`src/rtl/dice_roll_ctrl.sv`:
```
`default_nettype none
// ============================================================================
// Module   : dice_roll_ctrl
// Purpose  : Roll-button front end: synchronizer, debouncer, and a coast FSM
//            that emits a decelerating roll_en pulse train after release.
// Revision : 1.0 - initial release
// ============================================================================
module dice_roll_ctrl #(
    parameter int SYNC_STAGES     = 2,
    parameter int DEBOUNCE_CYCLES = 50000,
    parameter int BASE_GAP        = 64,
    parameter int PULSE_CYCLES    = 8,
    parameter int SLOW_STEPS      = 6
) (
    input  logic clk,
    input  logic rst,
    input  logic btn,
    output logic roll_en,
    output logic rolling,
    output logic settled
);

    localparam int c_CNT_W     = (DEBOUNCE_CYCLES > 1) ? $clog2(DEBOUNCE_CYCLES) : 1;
    localparam int c_STEP_W    = (SLOW_STEPS > 1) ? $clog2(SLOW_STEPS) : 1;
    localparam int c_GAP_MAX   = BASE_GAP * SLOW_STEPS;
    localparam int c_TMR_MAX   = (c_GAP_MAX > PULSE_CYCLES) ? c_GAP_MAX : PULSE_CYCLES;
    localparam int c_TMR_W     = $clog2(c_TMR_MAX + 1);

    localparam logic [c_CNT_W-1:0]  c_CNT_LAST   = c_CNT_W'(DEBOUNCE_CYCLES - 1);
    localparam logic [c_STEP_W-1:0] c_STEP_LAST  = c_STEP_W'(SLOW_STEPS - 1);
    localparam logic [c_TMR_W-1:0]  c_GAP_FIRST  = c_TMR_W'(BASE_GAP - 1);
    localparam logic [c_TMR_W-1:0]  c_PULSE_LOAD = c_TMR_W'(PULSE_CYCLES - 1);

    typedef enum logic [2:0] {
        S_IDLE   = 3'd0,
        S_ROLL   = 3'd1,
        S_GAP    = 3'd2,
        S_PULSE  = 3'd3,
        S_SETTLE = 3'd4
    } state_t;

    logic [SYNC_STAGES-1:0] r_sync;
    logic                   w_btn_s;
    logic                   r_db;
    logic [c_CNT_W-1:0]     r_cnt;

    state_t                 r_state;
    state_t                 w_state_nxt;
    logic [c_STEP_W-1:0]    r_step;
    logic [c_STEP_W-1:0]    w_step_nxt;
    logic [c_TMR_W-1:0]     r_tmr;
    logic [c_TMR_W-1:0]     w_tmr_nxt;
    logic [c_TMR_W-1:0]     w_gap_load;

    always_ff @(posedge clk) begin
        if (rst) begin
            r_sync <= '0;
        end else begin
            r_sync <= {r_sync[SYNC_STAGES-2:0], btn};
        end
    end

    assign w_btn_s = r_sync[SYNC_STAGES-1];

    // Any return to the accepted level restarts the stability count.
    always_ff @(posedge clk) begin
        if (rst) begin
            r_db  <= 1'b0;
            r_cnt <= '0;
        end else if (w_btn_s == r_db) begin
            r_cnt <= '0;
        end else if (r_cnt == c_CNT_LAST) begin
            r_db  <= w_btn_s;
            r_cnt <= '0;
        end else begin
            r_cnt <= r_cnt + c_CNT_W'(1);
        end
    end

    // Next gap length is BASE_GAP*(step+2); product formed at 32 bits first.
    assign w_gap_load = c_TMR_W'(BASE_GAP * (int'(r_step) + 2) - 1);

    always_ff @(posedge clk) begin
        if (rst) begin
            r_state <= S_IDLE;
            r_step  <= '0;
            r_tmr   <= '0;
        end else begin
            r_state <= w_state_nxt;
            r_step  <= w_step_nxt;
            r_tmr   <= w_tmr_nxt;
        end
    end

    always_comb begin
        w_state_nxt = r_state;
        w_step_nxt  = r_step;
        w_tmr_nxt   = r_tmr;
        case (r_state)
            S_IDLE: begin
                if (r_db) w_state_nxt = S_ROLL;
            end
            S_ROLL: begin
                if (!r_db) begin
                    w_state_nxt = S_GAP;
                    w_step_nxt  = '0;
                    w_tmr_nxt   = c_GAP_FIRST;
                end
            end
            S_GAP: begin
                if (r_db) begin
                    w_state_nxt = S_ROLL;
                end else if (r_tmr == '0) begin
                    w_state_nxt = S_PULSE;
                    w_tmr_nxt   = c_PULSE_LOAD;
                end else begin
                    w_tmr_nxt   = r_tmr - c_TMR_W'(1);
                end
            end
            S_PULSE: begin
                if (r_db) begin
                    w_state_nxt = S_ROLL;
                end else if (r_tmr == '0) begin
                    if (r_step == c_STEP_LAST) begin
                        w_state_nxt = S_SETTLE;
                    end else begin
                        w_state_nxt = S_GAP;
                        w_step_nxt  = r_step + c_STEP_W'(1);
                        w_tmr_nxt   = w_gap_load;
                    end
                end else begin
                    w_tmr_nxt   = r_tmr - c_TMR_W'(1);
                end
            end
            S_SETTLE: begin
                w_state_nxt = S_IDLE;
            end
            default: begin
                w_state_nxt = S_IDLE;
            end
        endcase
    end

    // Outputs decode the state register only, so btn never reaches them combinationally.
    always_comb begin
        roll_en = 1'b0;
        rolling = 1'b0;
        settled = 1'b0;
        case (r_state)
            S_ROLL:   begin roll_en = 1'b1; rolling = 1'b1; end
            S_GAP:    begin rolling = 1'b1; end
            S_PULSE:  begin roll_en = 1'b1; rolling = 1'b1; end
            S_SETTLE: begin settled = 1'b1; end
            default:  begin roll_en = 1'b0; end
        endcase
    end

endmodule
`default_nettype wire

```
`config.mk`:
```
export PLATFORM = ihp-sg13g2
export DESIGN_NAME = dice_roll_ctrl
export DESIGN_NICKNAME = d
export VERILOG_FILES = /design/src/rtl/dice_roll_ctrl.sv
export SDC_FILE = /design/constraint.sdc
export NUM_CORES = 1
export LEC_CHECK = 0
export ABC_CLOCK_PERIOD_IN_PS = 1340
export BUFFER_PORTS_ARGS = -buffer_cell sg13g2_buf_2
export CAP_MARGIN = 20
export CORE_MARGIN = 22
export CORE_UTILIZATION = 42
export CTS_BUF_LIST = sg13g2_buf_8
export DETAILED_ROUTE_END_ITERATION = 10
export PLACE_DENSITY = 0.71
export REMOVE_ABC_BUFFERS = 1
export SETUP_SLACK_MARGIN = 0.02
export SLEW_MARGIN = 20
export SYNTH_ARGS = -nofsm -noshare
export SYNTH_HDL_FRONTEND = slang
export SYNTH_SLANG_ARGS = --single-unit
```
`constraint.sdc`:
```
create_clock -name clk -period 1.34 [get_ports clk]
set_input_delay 0.067 -clock clk [delete_from_list [all_inputs] [get_ports clk]]
set_output_delay 0.067 -clock clk [all_outputs]
set_load 0.005 [all_outputs]
```
`ihp-sg13g2_excerpts/config.mk`:
```
# Excerpt of ihp-sg13g2/config.mk
# A value set with ?= is a default, which the design's own settings replace.
export DONT_USE_CELLS += \
sg13g2_lgcp_1 \
sg13g2_sighold \
sg13g2_slgcp_1 \
sg13g2_dfrbp_2
export IO_PLACER_V ?= Metal2
export IO_PLACER_H ?= Metal3
export MIN_ROUTING_LAYER    ?= Metal2
export MAX_ROUTING_LAYER    ?= Metal5
```
`ihp-sg13g2_excerpts/tech.lef`:
```
# Excerpt of ihp-sg13g2/lef/sg13g2_tech.lef
LAYER Metal1
  TYPE ROUTING ;
  DIRECTION HORIZONTAL ;
  PITCH 0.42 ;
  WIDTH 0.16 ;
END Metal1
LAYER Metal2
  TYPE ROUTING ;
  DIRECTION VERTICAL ;
  PITCH 0.48 ;
  WIDTH 0.20 ;
END Metal2
LAYER Metal3
  TYPE ROUTING ;
  DIRECTION HORIZONTAL ;
  PITCH 0.42 ;
  WIDTH 0.20 ;
END Metal3
LAYER Metal4
  TYPE ROUTING ;
  DIRECTION VERTICAL ;
  PITCH 0.48 ;
  WIDTH 0.20 ;
END Metal4
LAYER Metal5
  TYPE ROUTING ;
  DIRECTION HORIZONTAL ;
  PITCH 0.42 ;
  WIDTH 0.20 ;
END Metal5
# Excerpt of ihp-sg13g2/lef/sg13g2_stdcell.lef
SITE CoreSite
  CLASS CORE ;
  SIZE 0.48 BY 3.78 ;
END CoreSite
```
`ihp-sg13g2_excerpts/setRC.tcl`:
```
# Excerpt of ihp-sg13g2/setRC.tcl
# kohm/um and pF/um, for estimates until the routed wires are extracted.
set_layer_rc -layer Metal2 -resistance 2.53519E-03 -capacitance 1.69121E-04
set_layer_rc -layer Metal3 -resistance 1.54329E-03 -capacitance 1.82832E-04
set_layer_rc -layer Metal4 -resistance 6.31424E-04 -capacitance 1.66454E-04
set_layer_rc -layer Metal5 -resistance 6.84051E-04 -capacitance 8.57431E-05
set_wire_rc -signal -resistance 2.07259E-03 -capacitance 1.73072E-04
set_wire_rc -clock -resistance 2.48603E-03 -capacitance 1.44812E-04
```
`ihp-sg13g2_excerpts/cells.lib`:
```
/* Excerpt of the cell library that the flow read, with its values unchanged. Cells: for some kinds
   of gate, the type with the most total area after synthesis of the first run. Some cells of the
   worst setup path after synthesis of the first run are included. Delay tables are given for some
   arcs of that path, cut to the rows and columns near its slews and loads. Of an arc's conditions,
   only those that set its delay on the path are kept. Everything else is left out. */
/* ihp-sg13g2/lib/sg13g2_stdcell_typ_1p20V_25C.lib */
library (sg13g2_stdcell_typ_1p20V_25C) {
  delay_model : table_lookup;
  capacitive_load_unit (1,pf);
  leakage_power_unit : "1pW";
  time_unit : "1ns";
  voltage_unit : "1V";
  nom_temperature : 25;
  nom_voltage : 1.2;
  operating_conditions (sg13g2_stdcell_typ_1p20V_25C) {
    process : 1;
    temperature : 25;
    voltage : 1.2;
  }
  lu_table_template (TIMING_DELAY_7x7ds1) {
    variable_1 : input_net_transition;
    variable_2 : total_output_net_capacitance;
  }
  cell (sg13g2_a21oi_1) {
    area : 9.072;
    cell_leakage_power : 114.477;
    pin (Y) {
      direction : "output";
      function : "!((A1*A2)+B1)";
    }
    pin (A1) {
      direction : "input";
      capacitance : 0.00301392;
      rise_capacitance : 0.00298592;
      fall_capacitance : 0.00304192;
    }
    pin (A2) {
      direction : "input";
      capacitance : 0.00304949;
      rise_capacitance : 0.00309582;
      fall_capacitance : 0.00300316;
    }
    pin (B1) {
      direction : "input";
      capacitance : 0.00287829;
      rise_capacitance : 0.0029488;
      fall_capacitance : 0.00280779;
    }
  }
  cell (sg13g2_a221oi_1) {
    area : 14.5152;
    pin (Y) {
      direction : "output";
      function : "!((A1*A2)+(B1*B2)+C1)";
      timing () {
        related_pin : "A2";
        timing_sense : negative_unate;
        timing_type : combinational;
        when : "(A1 * B1 * !B2 * !C1)";
        cell_rise (TIMING_DELAY_7x7ds1) {
          index_1 ("0.0186, 0.0966");
          index_2 ("0.001, 0.0234");
          values ( \
            "0.118621, 0.318279", \
            "0.148888, 0.349803" \
          );
        }
      }
    }
    pin (A1) {
      direction : "input";
      capacitance : 0.00296655;
      rise_capacitance : 0.00294125;
      fall_capacitance : 0.00299185;
    }
    pin (A2) {
      direction : "input";
      capacitance : 0.00300247;
      rise_capacitance : 0.00305076;
      fall_capacitance : 0.00295419;
    }
    pin (B1) {
      direction : "input";
      capacitance : 0.00292453;
      rise_capacitance : 0.00291621;
      fall_capacitance : 0.00293285;
    }
    pin (B2) {
      direction : "input";
      capacitance : 0.00302059;
      rise_capacitance : 0.00308525;
      fall_capacitance : 0.00295594;
    }
    pin (C1) {
      direction : "input";
      capacitance : 0.0028559;
      rise_capacitance : 0.00293337;
      fall_capacitance : 0.00277843;
    }
  }
  cell (sg13g2_dfrbpq_1) {
    area : 48.9888;
    cell_leakage_power : 510.516;
    pin (Q) {
      direction : "output";
      function : "IQ";
      timing () {
        related_pin : "CLK";
        timing_sense : non_unate;
        timing_type : rising_edge;
        cell_fall (TIMING_DELAY_7x7ds1) {
          index_1 ("0.0186, 0.0966, 0.174");
          index_2 ("0.0234, 0.039");
          values ( \
            "0.209118, 0.243731", \
            "0.246853, 0.281603", \
            "0.272107, 0.306819" \
          );
        }
      }
    }
    pin (CLK) {
      direction : "input";
      capacitance : 0.00276968;
      rise_capacitance : 0.00296935;
      fall_capacitance : 0.00253673;
    }
    pin (D) {
      direction : "input";
      capacitance : 0.00141962;
      rise_capacitance : 0.00140953;
      fall_capacitance : 0.00142972;
    }
    pin (RESET_B) {
      direction : "input";
      capacitance : 0.00508666;
      rise_capacitance : 0.00509659;
      fall_capacitance : 0.00507838;
    }
    ff (IQ,IQN) {
      clear : "RESET_B'";
      clocked_on : "CLK";
      next_state : "D";
    }
  }
  cell (sg13g2_mux2_1) {
    area : 18.144;
    pin (X) {
      direction : "output";
      function : "(!S*A0)+(S*A1)";
      timing () {
        related_pin : "S";
        timing_sense : negative_unate;
        timing_type : combinational;
        when : "(A0 * !A1)";
        cell_fall (TIMING_DELAY_7x7ds1) {
          index_1 ("0.174, 0.3294");
          index_2 ("0.001, 0.0234, 0.039");
          values ( \
            "0.193266, 0.259153, 0.295551", \
            "0.223782, 0.289763, 0.326061" \
          );
        }
      }
    }
    pin (A0) {
      direction : "input";
      capacitance : 0.00278055;
      rise_capacitance : 0.00282301;
      fall_capacitance : 0.00273808;
    }
    pin (A1) {
      direction : "input";
      capacitance : 0.00288461;
      rise_capacitance : 0.0029269;
      fall_capacitance : 0.00284232;
    }
    pin (S) {
      direction : "input";
      capacitance : 0.00505031;
      rise_capacitance : 0.00509659;
      fall_capacitance : 0.00500403;
    }
  }
  cell (sg13g2_nand2_2) {
    area : 10.8864;
    pin (Y) {
      direction : "output";
      function : "!(A*B)";
      timing () {
        related_pin : "A";
        timing_sense : negative_unate;
        timing_type : combinational;
        cell_fall (TIMING_DELAY_7x7ds1) {
          index_1 ("0.0966, 0.174");
          index_2 ("0.001, 0.0468, 0.078");
          values ( \
            "0.0486642, 0.169885, 0.237191", \
            "0.0604594, 0.205843, 0.277278" \
          );
        }
      }
    }
    pin (A) {
      direction : "input";
      capacitance : 0.00559162;
      rise_capacitance : 0.00568422;
      fall_capacitance : 0.00549903;
    }
    pin (B) {
      direction : "input";
      capacitance : 0.00571313;
      rise_capacitance : 0.00595231;
      fall_capacitance : 0.00547395;
    }
  }
  cell (sg13g2_nand2b_1) {
    area : 9.072;
    cell_leakage_power : 128.618;
    pin (Y) {
      direction : "output";
      function : "!(!A_N*B)";
    }
    pin (A_N) {
      direction : "input";
      capacitance : 0.00224218;
      rise_capacitance : 0.0022721;
      fall_capacitance : 0.00221226;
    }
    pin (B) {
      direction : "input";
      capacitance : 0.00302537;
      rise_capacitance : 0.00314371;
      fall_capacitance : 0.00290704;
    }
  }
  cell (sg13g2_nor2_1) {
    area : 7.2576;
    cell_leakage_power : 82.9235;
    pin (Y) {
      direction : "output";
      function : "!(A+B)";
    }
    pin (A) {
      direction : "input";
      capacitance : 0.00304068;
      rise_capacitance : 0.00301218;
      fall_capacitance : 0.00306918;
    }
    pin (B) {
      direction : "input";
      capacitance : 0.00291906;
      rise_capacitance : 0.00299277;
      fall_capacitance : 0.00284534;
    }
  }
  cell (sg13g2_xor2_1) {
    area : 14.5152;
    cell_leakage_power : 184.817;
    pin (X) {
      direction : "output";
      function : "(A^B)";
    }
    pin (A) {
      direction : "input";
      capacitance : 0.00574527;
      rise_capacitance : 0.00581365;
      fall_capacitance : 0.00567688;
    }
    pin (B) {
      direction : "input";
      capacitance : 0.00513561;
      rise_capacitance : 0.00521677;
      fall_capacitance : 0.00505445;
    }
  }
}
```
; Use of the excerpt's cells after synthesis of the first run
[synth_cells_by_type]
columns = lib_cell, n, area_um2
row1 = dfrbpq_1, 34, 1665.6
row2 = nor2_1, 29, 210.5
row3 = xor2_1, 13, 188.7
row4 = nand2b_1, 12, 108.9
row5 = a21oi_1, 11, 99.8
row6 = a221oi_1, 3, 43.5
row7 = mux2_1, 2, 36.3
row8 = nand2_2, 1, 10.9
row9 = other types (27), 99, 990.6
row10 = all cells, 204, 3354.8

; Cell delays on the worst setup path before layout of the first run
; OpenSTA, ideal clock, no wires.
[synth_path_start]
path_type = register to register
launch_clock_arrival_ns = 0.0000
[synth_path_arcs]
columns = lib_cell, pins, edges, input_transition_ns, fanout, load_pF, cell_delay_ns, out_arrival_ns
row1 = dfrbpq_1, CLK -> Q, rise -> fall, 0.0000, 8, 0.0260, 0.2059, 0.2059
row2 = nor4_2, A -> Y, fall -> rise, 0.0864, 3, 0.0114, 0.1957, 0.4016
row3 = nand2_2, A -> Y, rise -> fall, 0.1592, 3, 0.0088, 0.0822, 0.4838
row4 = a221oi_1, A2 -> Y, fall -> rise, 0.0616, 5, 0.0158, 0.2678, 0.7516
row5 = mux2_1, S -> X, rise -> fall, 0.2641, 1, 0.0028, 0.2164, 0.9680
row6 = nor2_1, B -> Y, fall -> rise, 0.0355, 1, 0.0014, 0.0429, 1.0108
[synth_path_end]
t_arrival_ns = 1.0108
t_required_ns = 1.2180
setup_slack_ns = 0.2072

==> flow_summary.json, run 1 <==
{
  "setup-tns-final_ps": 0,
  "worstPathArrival_ps": 1260,
  "combPwrFrac": 0.012,
  "clock-root-buffer": "buf_8",
  "power_density_mw_per_mm2": 562,
  "syn_area_mm2": 0.00335,
  "resized_after_cts": 0,
  "postLayoutCoreUtil": 0.503,
  "n_tap_cell": 0,
  "critical_path_peak_fanout": 5,
  "crit_path_start_kind": "flop",
  "grt_overflow_total": 0,
  "ios": 6,
  "run_status": "complete, no violations",
  "fp.dieW_um": 133,
  "worst_setup_hold_path_clk_slew_ps": 30,
  "routed_wire_length_per_instance_um": 18.1,
  "worst_slew_pin_slew_ps": 320,
  "internal-power_uw": 1890,
  "timing.hold.worst.start": "btn",
  "cts_hold_buf": 0,
  "max-cap-violations": 0,
  "syn_inst": 204,
  "switchingPower_uw": 304,
  "drv_fanout": 0,
  "timing.critical_path.max_delay_family": "simple AND/OR/NAND/NOR gates",
  "number_of_drc_markers_in_iteration_0": 97,
  "grt_antenna_before_repair": 0,
  "fin_crit_ps": 1210,
  "power.clock.fraction": 0.359,
  "sw_frac_of_total": 0.138,
  "design.final.nets": 261,
  "final_cycle_utilization_of_the_critical_path": 0.902,
  "critical_path.max_stage_delay_ps": 310,
  "row_cnt": 23,
  "timing.final.setup_violations": 0,
  "tritoncts_clock_tree": "built",
  "required_ps": 1390,
  "detail_route.first_pass.iterations": 4,
  "crit_path_top_delay_cell": "a221oi_1",
  "part_of_the_total_power_dissipated_in_sequential_elements": 0.629,
  "finalMaxSlewViolations": 0,
  "numCtsBuffers": 9,
  "total_power_uw": 2190,
  "final_hold_viol_count": 0,
  "maximum_clock_frequency_mhz": 827,
  "timing.critical_path.to_type": "flop",
  "detailed_place_hpwl_um": 3530,
  "ys_ff_latch": 34,
  "clk_latency_ps": 170,
  "cts_max_path_buffers": 2,
  "gpl.final_weighted_congestion": 0.461,
  "die_area_mm2": 0.0178,
  "die_height_um": 133,
  "core_area_mm2": 0.00776,
  "slew_headroom": 0.873,
  "grt_setup_unrepaired": "no",
  "critical_path.cell_chain": "nor4_2 -> nand2_2 -> a221oi_1 -> mux2_1 -> nor2_1",
  "synth_area_per_cell_um2": 16.4,
  "grt_max_degree": 9,
  "flow.area_growth_from_synthesis_pct": 16.4,
  "grt_pass1_wl_um": 8040,
  "finalWirelength_um": 4740,
  "cp.buffers_inverters": 0,
  "number_of_post_cts_setup_repair_buffers": 0,
  "clock-skew-final_ps": 1.94,
  "irDropWorstVdd_mv": 4.79,
  "htreeDepth": 3,
  "synth-seq-area-share": 0.496,
  "cp-startpoint": "r_tmr[1]",
  "commonest_cells_after_routing_fill_and_taps_aside": "dfrbpq_1 (34), tiehi (34), nor2_1 (29)",
  "worst_r2r_startpoint": "r_tmr[1]",
  "global_router_s_overall_resource_usage": 0.0406,
  "final_antenna_net_count": 0,
  "worst_setup_path_type": "reg -> reg",
  "drc_errors": 0,
  "synth_warnings": 1,
  "vias": 1473,
  "final_layout_size_suffix_gt1_frac": 0.0840,
  "post_drt_via_cell_ratio": 5.62,
  "floorplan.initialDensity": 0.432,
  "number_of_sinks_on_the_clock_net": 34,
  "first_global_vias": 1487,
  "leakage_power_total_uw": 0.253,
  "port_buffers": 5,
  "hold_path_class": "in -> reg",
  "diodes": 0,
  "synthDistinctLibCells": 35
}
power by group through the flow:
stage | clock (µW) | combinational (µW) | sequential, µW
2_1_floorplan | 0 | 15.2 | 1390
3_3_place_gp | 0 | 26.1 | 1390
3_5_place_dp | 0 | 25.6 | 1390
4_1_cts | 814 | 25.7 | 1380
5_1_grt | 851 | 31.0 | 1380
6_report | 788 | 26.6 | 1380
cell usage after synthesis:
| cell type | number | area (µm²) |
|---|---|---|
| a21o_1 | 2 | 25.4 |
| tiehi | 1 | 7.26 |
| nor3_2 | 1 | 16.3 |
| nor2_1 | 29 | 210 |
| or3_1 | 1 | 12.7 |
| inv_1 | 8 | 43.5 |
| buf_1 | 2 | 14.5 |
| nand3_1 | 6 | 54.4 |
| or4_2 | 1 | 16.3 |
| nand4_1 | 5 | 54.4 |
| nand2_2 | 1 | 10.9 |
| nor4_2 | 2 | 43.5 |
| xnor2_1 | 5 | 72.6 |
| a21oi_2 | 1 | 14.5 |
| xor2_1 | 13 | 189 |
| buf_2 | 1 | 9.07 |
| and4_1 | 3 | 43.5 |
| or4_1 | 1 | 14.5 |
| nand2b_1 | 12 | 109 |
| and3_1 | 1 | 12.7 |
| a22oi_1 | 1 | 10.8 |
| nand2_1 | 13 | 94.3 |
| nor4_1 | 6 | 65.3 |
| or2_1 | 4 | 36.3 |
| nand3b_1 | 1 | 12.7 |
| buf_8 | 1 | 23.6 |
| a221oi_1 | 3 | 43.5 |
| dfrbpq_1 | 34 | 1670 |
| a21oi_1 | 11 | 99.8 |
| and2_1 | 5 | 45.4 |
| nor2_2 | 1 | 10.9 |
| o21ai_1 | 8 | 72.6 |
| mux2_1 | 2 | 36.3 |
| nor2b_1 | 6 | 54.4 |
| nor3_1 | 12 | 109 |
registers in the layout, indices dropped and copies added (netlist names):
| name | flops |
|---|---|
| r_state | 3 |
| r_cnt | 16 |
| r_tmr | 9 |
| r_db | 1 |
| r_step | 3 |
| r_sync | 2 |
area by class of cell:
class,count,area (µm²)
Fill cell,456,3860
Sequential cell,34,1670
Multi-Input combinational cell,157,1590
Tie cell,34,247
Clock buffer,9,212
Timing Repair Buffer,14,112
Inverter,8,43.5
Clock inverter,6,32.7
cell families after synthesis:
| logic type | synth area share |
|---|---|
| flops | 0.496 |
| xor+xnor | 0.0779 |
| mux | 0.0108 |
| buf+inv | 0.0270 |
| other cells | 0.00216 |
| simple gates | 0.306 |
| compound gates | 0.0795 |
worst paths after layout:
path                                  end  slack, ps  cells after the start
worst min-delay path            r_sync[0]         50                      2
worst max-delay path            r_step[0]        130                      5
worst min register to register  r_sync[1]        260                      1
worst max register to register  r_step[0]        130                      5
layer usage:
layer,vias to the layer above,GRT usage,routed length (µm)
Metal2,641,0.103,2580
Metal5,-,0,0
Metal3,27,0.0641,2050
Metal1,805,-,-
Metal4,0,0,116
metrics by stage:
step | cell area (µm²) | worst slack [ps] | hold slack (ps) | std cells
floorplan | 3550 | 209 | 120 | 233
global placement | 3660 | 170 | 221 | 247
detailed placement | 3660 | 153 | 222 | 247
CTS | 3900 | 143 | 39.0 | 262
global route | 3900 | 28.7 | 35.5 | 262
finish | 3900 | 132 | 48.8 | 262
No activity file was read; power rests on OpenSTA's default activity.
==> run 2: changes to the inputs <==
--- a/config.mk
+++ b/config.mk
@@ -12,6 +12,7 @@
 export CORE_UTILIZATION = 42
 export CTS_BUF_LIST = sg13g2_buf_8
 export DETAILED_ROUTE_END_ITERATION = 10
+export MAX_ROUTING_LAYER = Metal4
 export PLACE_DENSITY = 0.71
 export REMOVE_ABC_BUFFERS = 1
 export SETUP_SLACK_MARGIN = 0.02
==> run 2 against run 1 <==
Compared with the run above:
- first-iteration DRC count fell by 22%
- final area is the same
- clock skew hardly changed
- register-to-register slack about the same
- clock power barely moved
- utilization did not move
- critical endpoint unchanged
- highest routed layer unchanged
==> flow_summary.json, run 2 (synthesized netlist as in run 1, its figures left out) <==
{
  "run_status": "complete, no violations",
  "crit_path_start_kind": "flop",
  "global_router_s_overall_resource_usage": 0.0567,
  "switchingPower_uw": 304,
  "htreeDepth": 3,
  "diodes": 0,
  "grt_setup_unrepaired": "no",
  "clk_latency_ps": 170,
  "worstPathArrival_ps": 1250,
  "maximum_clock_frequency_mhz": 832,
  "finalWirelength_um": 4750,
  "grt_pass1_wl_um": 8060,
  "post-route-cell-area_mm2": 0.00390,
  "final_antenna_net_count": 0,
  "clock-skew-final_ps": 1.95,
  "dpl_cell_area_mm2": 0.00366,
  "first_global_vias": 1494,
  "final_hold_viol_count": 0,
  "gpl.final_weighted_congestion": 0.564,
  "detail_route.first_pass.iterations": 4,
  "crit_path_top_delay_cell": "a221oi_1",
  "number_of_sinks_on_the_clock_net": 34,
  "required_ps": 1390,
  "worst_slew_pin_slew_ps": 311,
  "commonest_cells_after_routing_fill_and_taps_aside": "dfrbpq_1 (34), tiehi (34), nor2_1 (29)",
  "grt_antenna_before_repair": 0,
  "cts_max_path_buffers": 2,
  "whs_endpoint": "r_sync[0]",
  "dp_worst_setup_slack_ps": 153,
  "power.clock.fraction": 0.359,
  "worst_r2r_endpoint": "r_step[0]",
  "final_layout_size_suffix_gt1_frac": 0.0840,
  "worst_r2r_path_cells": 5,
  "ios": 6,
  "irDropWorstVdd_mv": 4.79,
  "hold_path_class": "in -> reg",
  "final.hold.worst_slack_ps": 48.8,
  "n_tap_cell": 0,
  "largest_register_ffs": 16,
  "core_area_mm2": 0.00776,
  "power_density_mw_per_mm2": 562,
  "combPwrFrac": 0.012,
  "cp-startpoint": "r_tmr[1]",
  "detailed_place_hpwl_um": 3530,
  "timing.critical_path.max_delay_family": "simple AND/OR/NAND/NOR gates",
  "slew_headroom": 0.876,
  "hold_depth": 2,
  "max_flop_register": "r_cnt",
  "clock-root-buffer": "buf_8",
  "port_buffers": 5,
  "worst_r2r_startpoint": "r_tmr[1]",
  "r2r_slack_ps": 140,
  "setup-tns-final_ps": 0,
  "internal-power_uw": 1890,
  "finalMaxSlewViolations": 0,
  "grt_max_degree": 9,
  "timing.critical_path.to_type": "flop",
  "reg.largest.list": "r_cnt (16), r_tmr (9)",
  "fp.dieW_um": 133,
  "route.metal3.wl_um": 2050,
  "critical_path.max_stage_delay_ps": 300,
  "drv_fanout": 0,
  "numCtsBuffers": 9,
  "cts_hold_buf": 0,
  "die_height_um": 133,
  "post_drt_via_cell_ratio": 5.65,
  "fin_crit_ps": 1200,
  "max-cap-violations": 0,
  "multi_input_comb_area_mm2": 0.00159,
  "row_cnt": 23,
  "routed_wire_length_per_instance_um": 18.1,
  "timing.hold.worst.start": "btn",
  "vias": 1479,
  "grt_overflow_total": 0,
  "die_area_mm2": 0.0178,
  "critical_path_peak_fanout": 5,
  "worst_setup_path_type": "reg -> reg",
  "final_critical_path_setup_slack_ps": 138,
  "metal4RoutedLength_um": 138,
  "design.final.nets": 261,
  "metal2_length_um": 2560,
  "drc_errors": 0,
  "flow.area_growth_from_synthesis_pct": 16.4,
  "part_of_the_total_power_dissipated_in_sequential_elements": 0.629,
  "final_cycle_utilization_of_the_critical_path": 0.897,
  "number_of_post_cts_setup_repair_buffers": 0,
  "n_fill_cell": 456,
  "number_of_drc_markers_in_iteration_0": 76,
  "sw_frac_of_total": 0.138,
  "worst_setup_hold_path_clk_slew_ps": 30,
  "floorplan.initialDensity": 0.432,
  "critical_path.cell_chain": "nor4_2 -> nand2_2 -> a221oi_1 -> mux2_1 -> nor2_1",
  "sequential_cell_area_mm2": 0.00167,
  "timing.final.setup_violations": 0,
  "leakage_power_total_uw": 0.253,
  "cp.buffers_inverters": 0,
  "tritoncts_clock_tree": "built"
}
==> run 2: cell counts in the layout (fill, tap and decap cells not counted) <==
Identical to the previous run, type by type.
==> run 2: power groups by stage <==
stage / clock, µW / combinational, µW / sequential (µW)
2_1_floorplan: 0 / 15.2 / 1390
3_3_place_gp: 0 / 26.1 / 1390
3_5_place_dp: 0 / 25.6 / 1390
4_1_cts: 814 / 25.7 / 1380
5_1_grt: 851 / 31.0 / 1380
6_report: 788 / 26.7 / 1380
==> run 2: worst max path at each step <==
stage,endpoint,slack (ps),cells past startpoint
floorplan,r_step[0],210,5
CTS,r_step[0],140,5
detailed placement,r_step[0],150,5
global placement,r_step[0],170,5
global route,r_step[0],30,5
finish,r_step[0],140,5
==> run 2: layout make-up <==
| class | instances | area share |
|---|---|---|
| flip-flops and latches | 34 | 0.427 |
| multi-input cells | 157 | 0.408 |
| tie cells | 34 | 0.0632 |
| clock buffers | 9 | 0.0544 |
| repair buffers | 14 | 0.0288 |
| inverters | 8 | 0.0112 |
| clock inverters | 6 | 0.00836 |
==> run 2: what timing repair did <==
action / in CTS / in global routing
gates resized for setup: 0 / 0
endpoints found under the setup margin: 0 / 1
hold endpoints to repair: 0 / 0
==> run 2: through the flow <==
step,utilization,total power (µW),std cells
6_report,0.503,2190,262
5_1_grt,0.503,2260,262
4_1_cts,0.503,2220,262
3_5_place_dp,0.471,1420,247
3_3_place_gp,0.471,1420,247
2_1_floorplan,-,1410,233
==> run 2: layer usage <==
layer | global-route usage | up-vias | part of all wire
Metal1 | - | 806 | -
Metal2 | 0.104 | 637 | 0.54
Metal3 | 0.0639 | 36 | 0.43
Metal4 | 0 | 0 | 0.029
Metal5 | - | - | 0
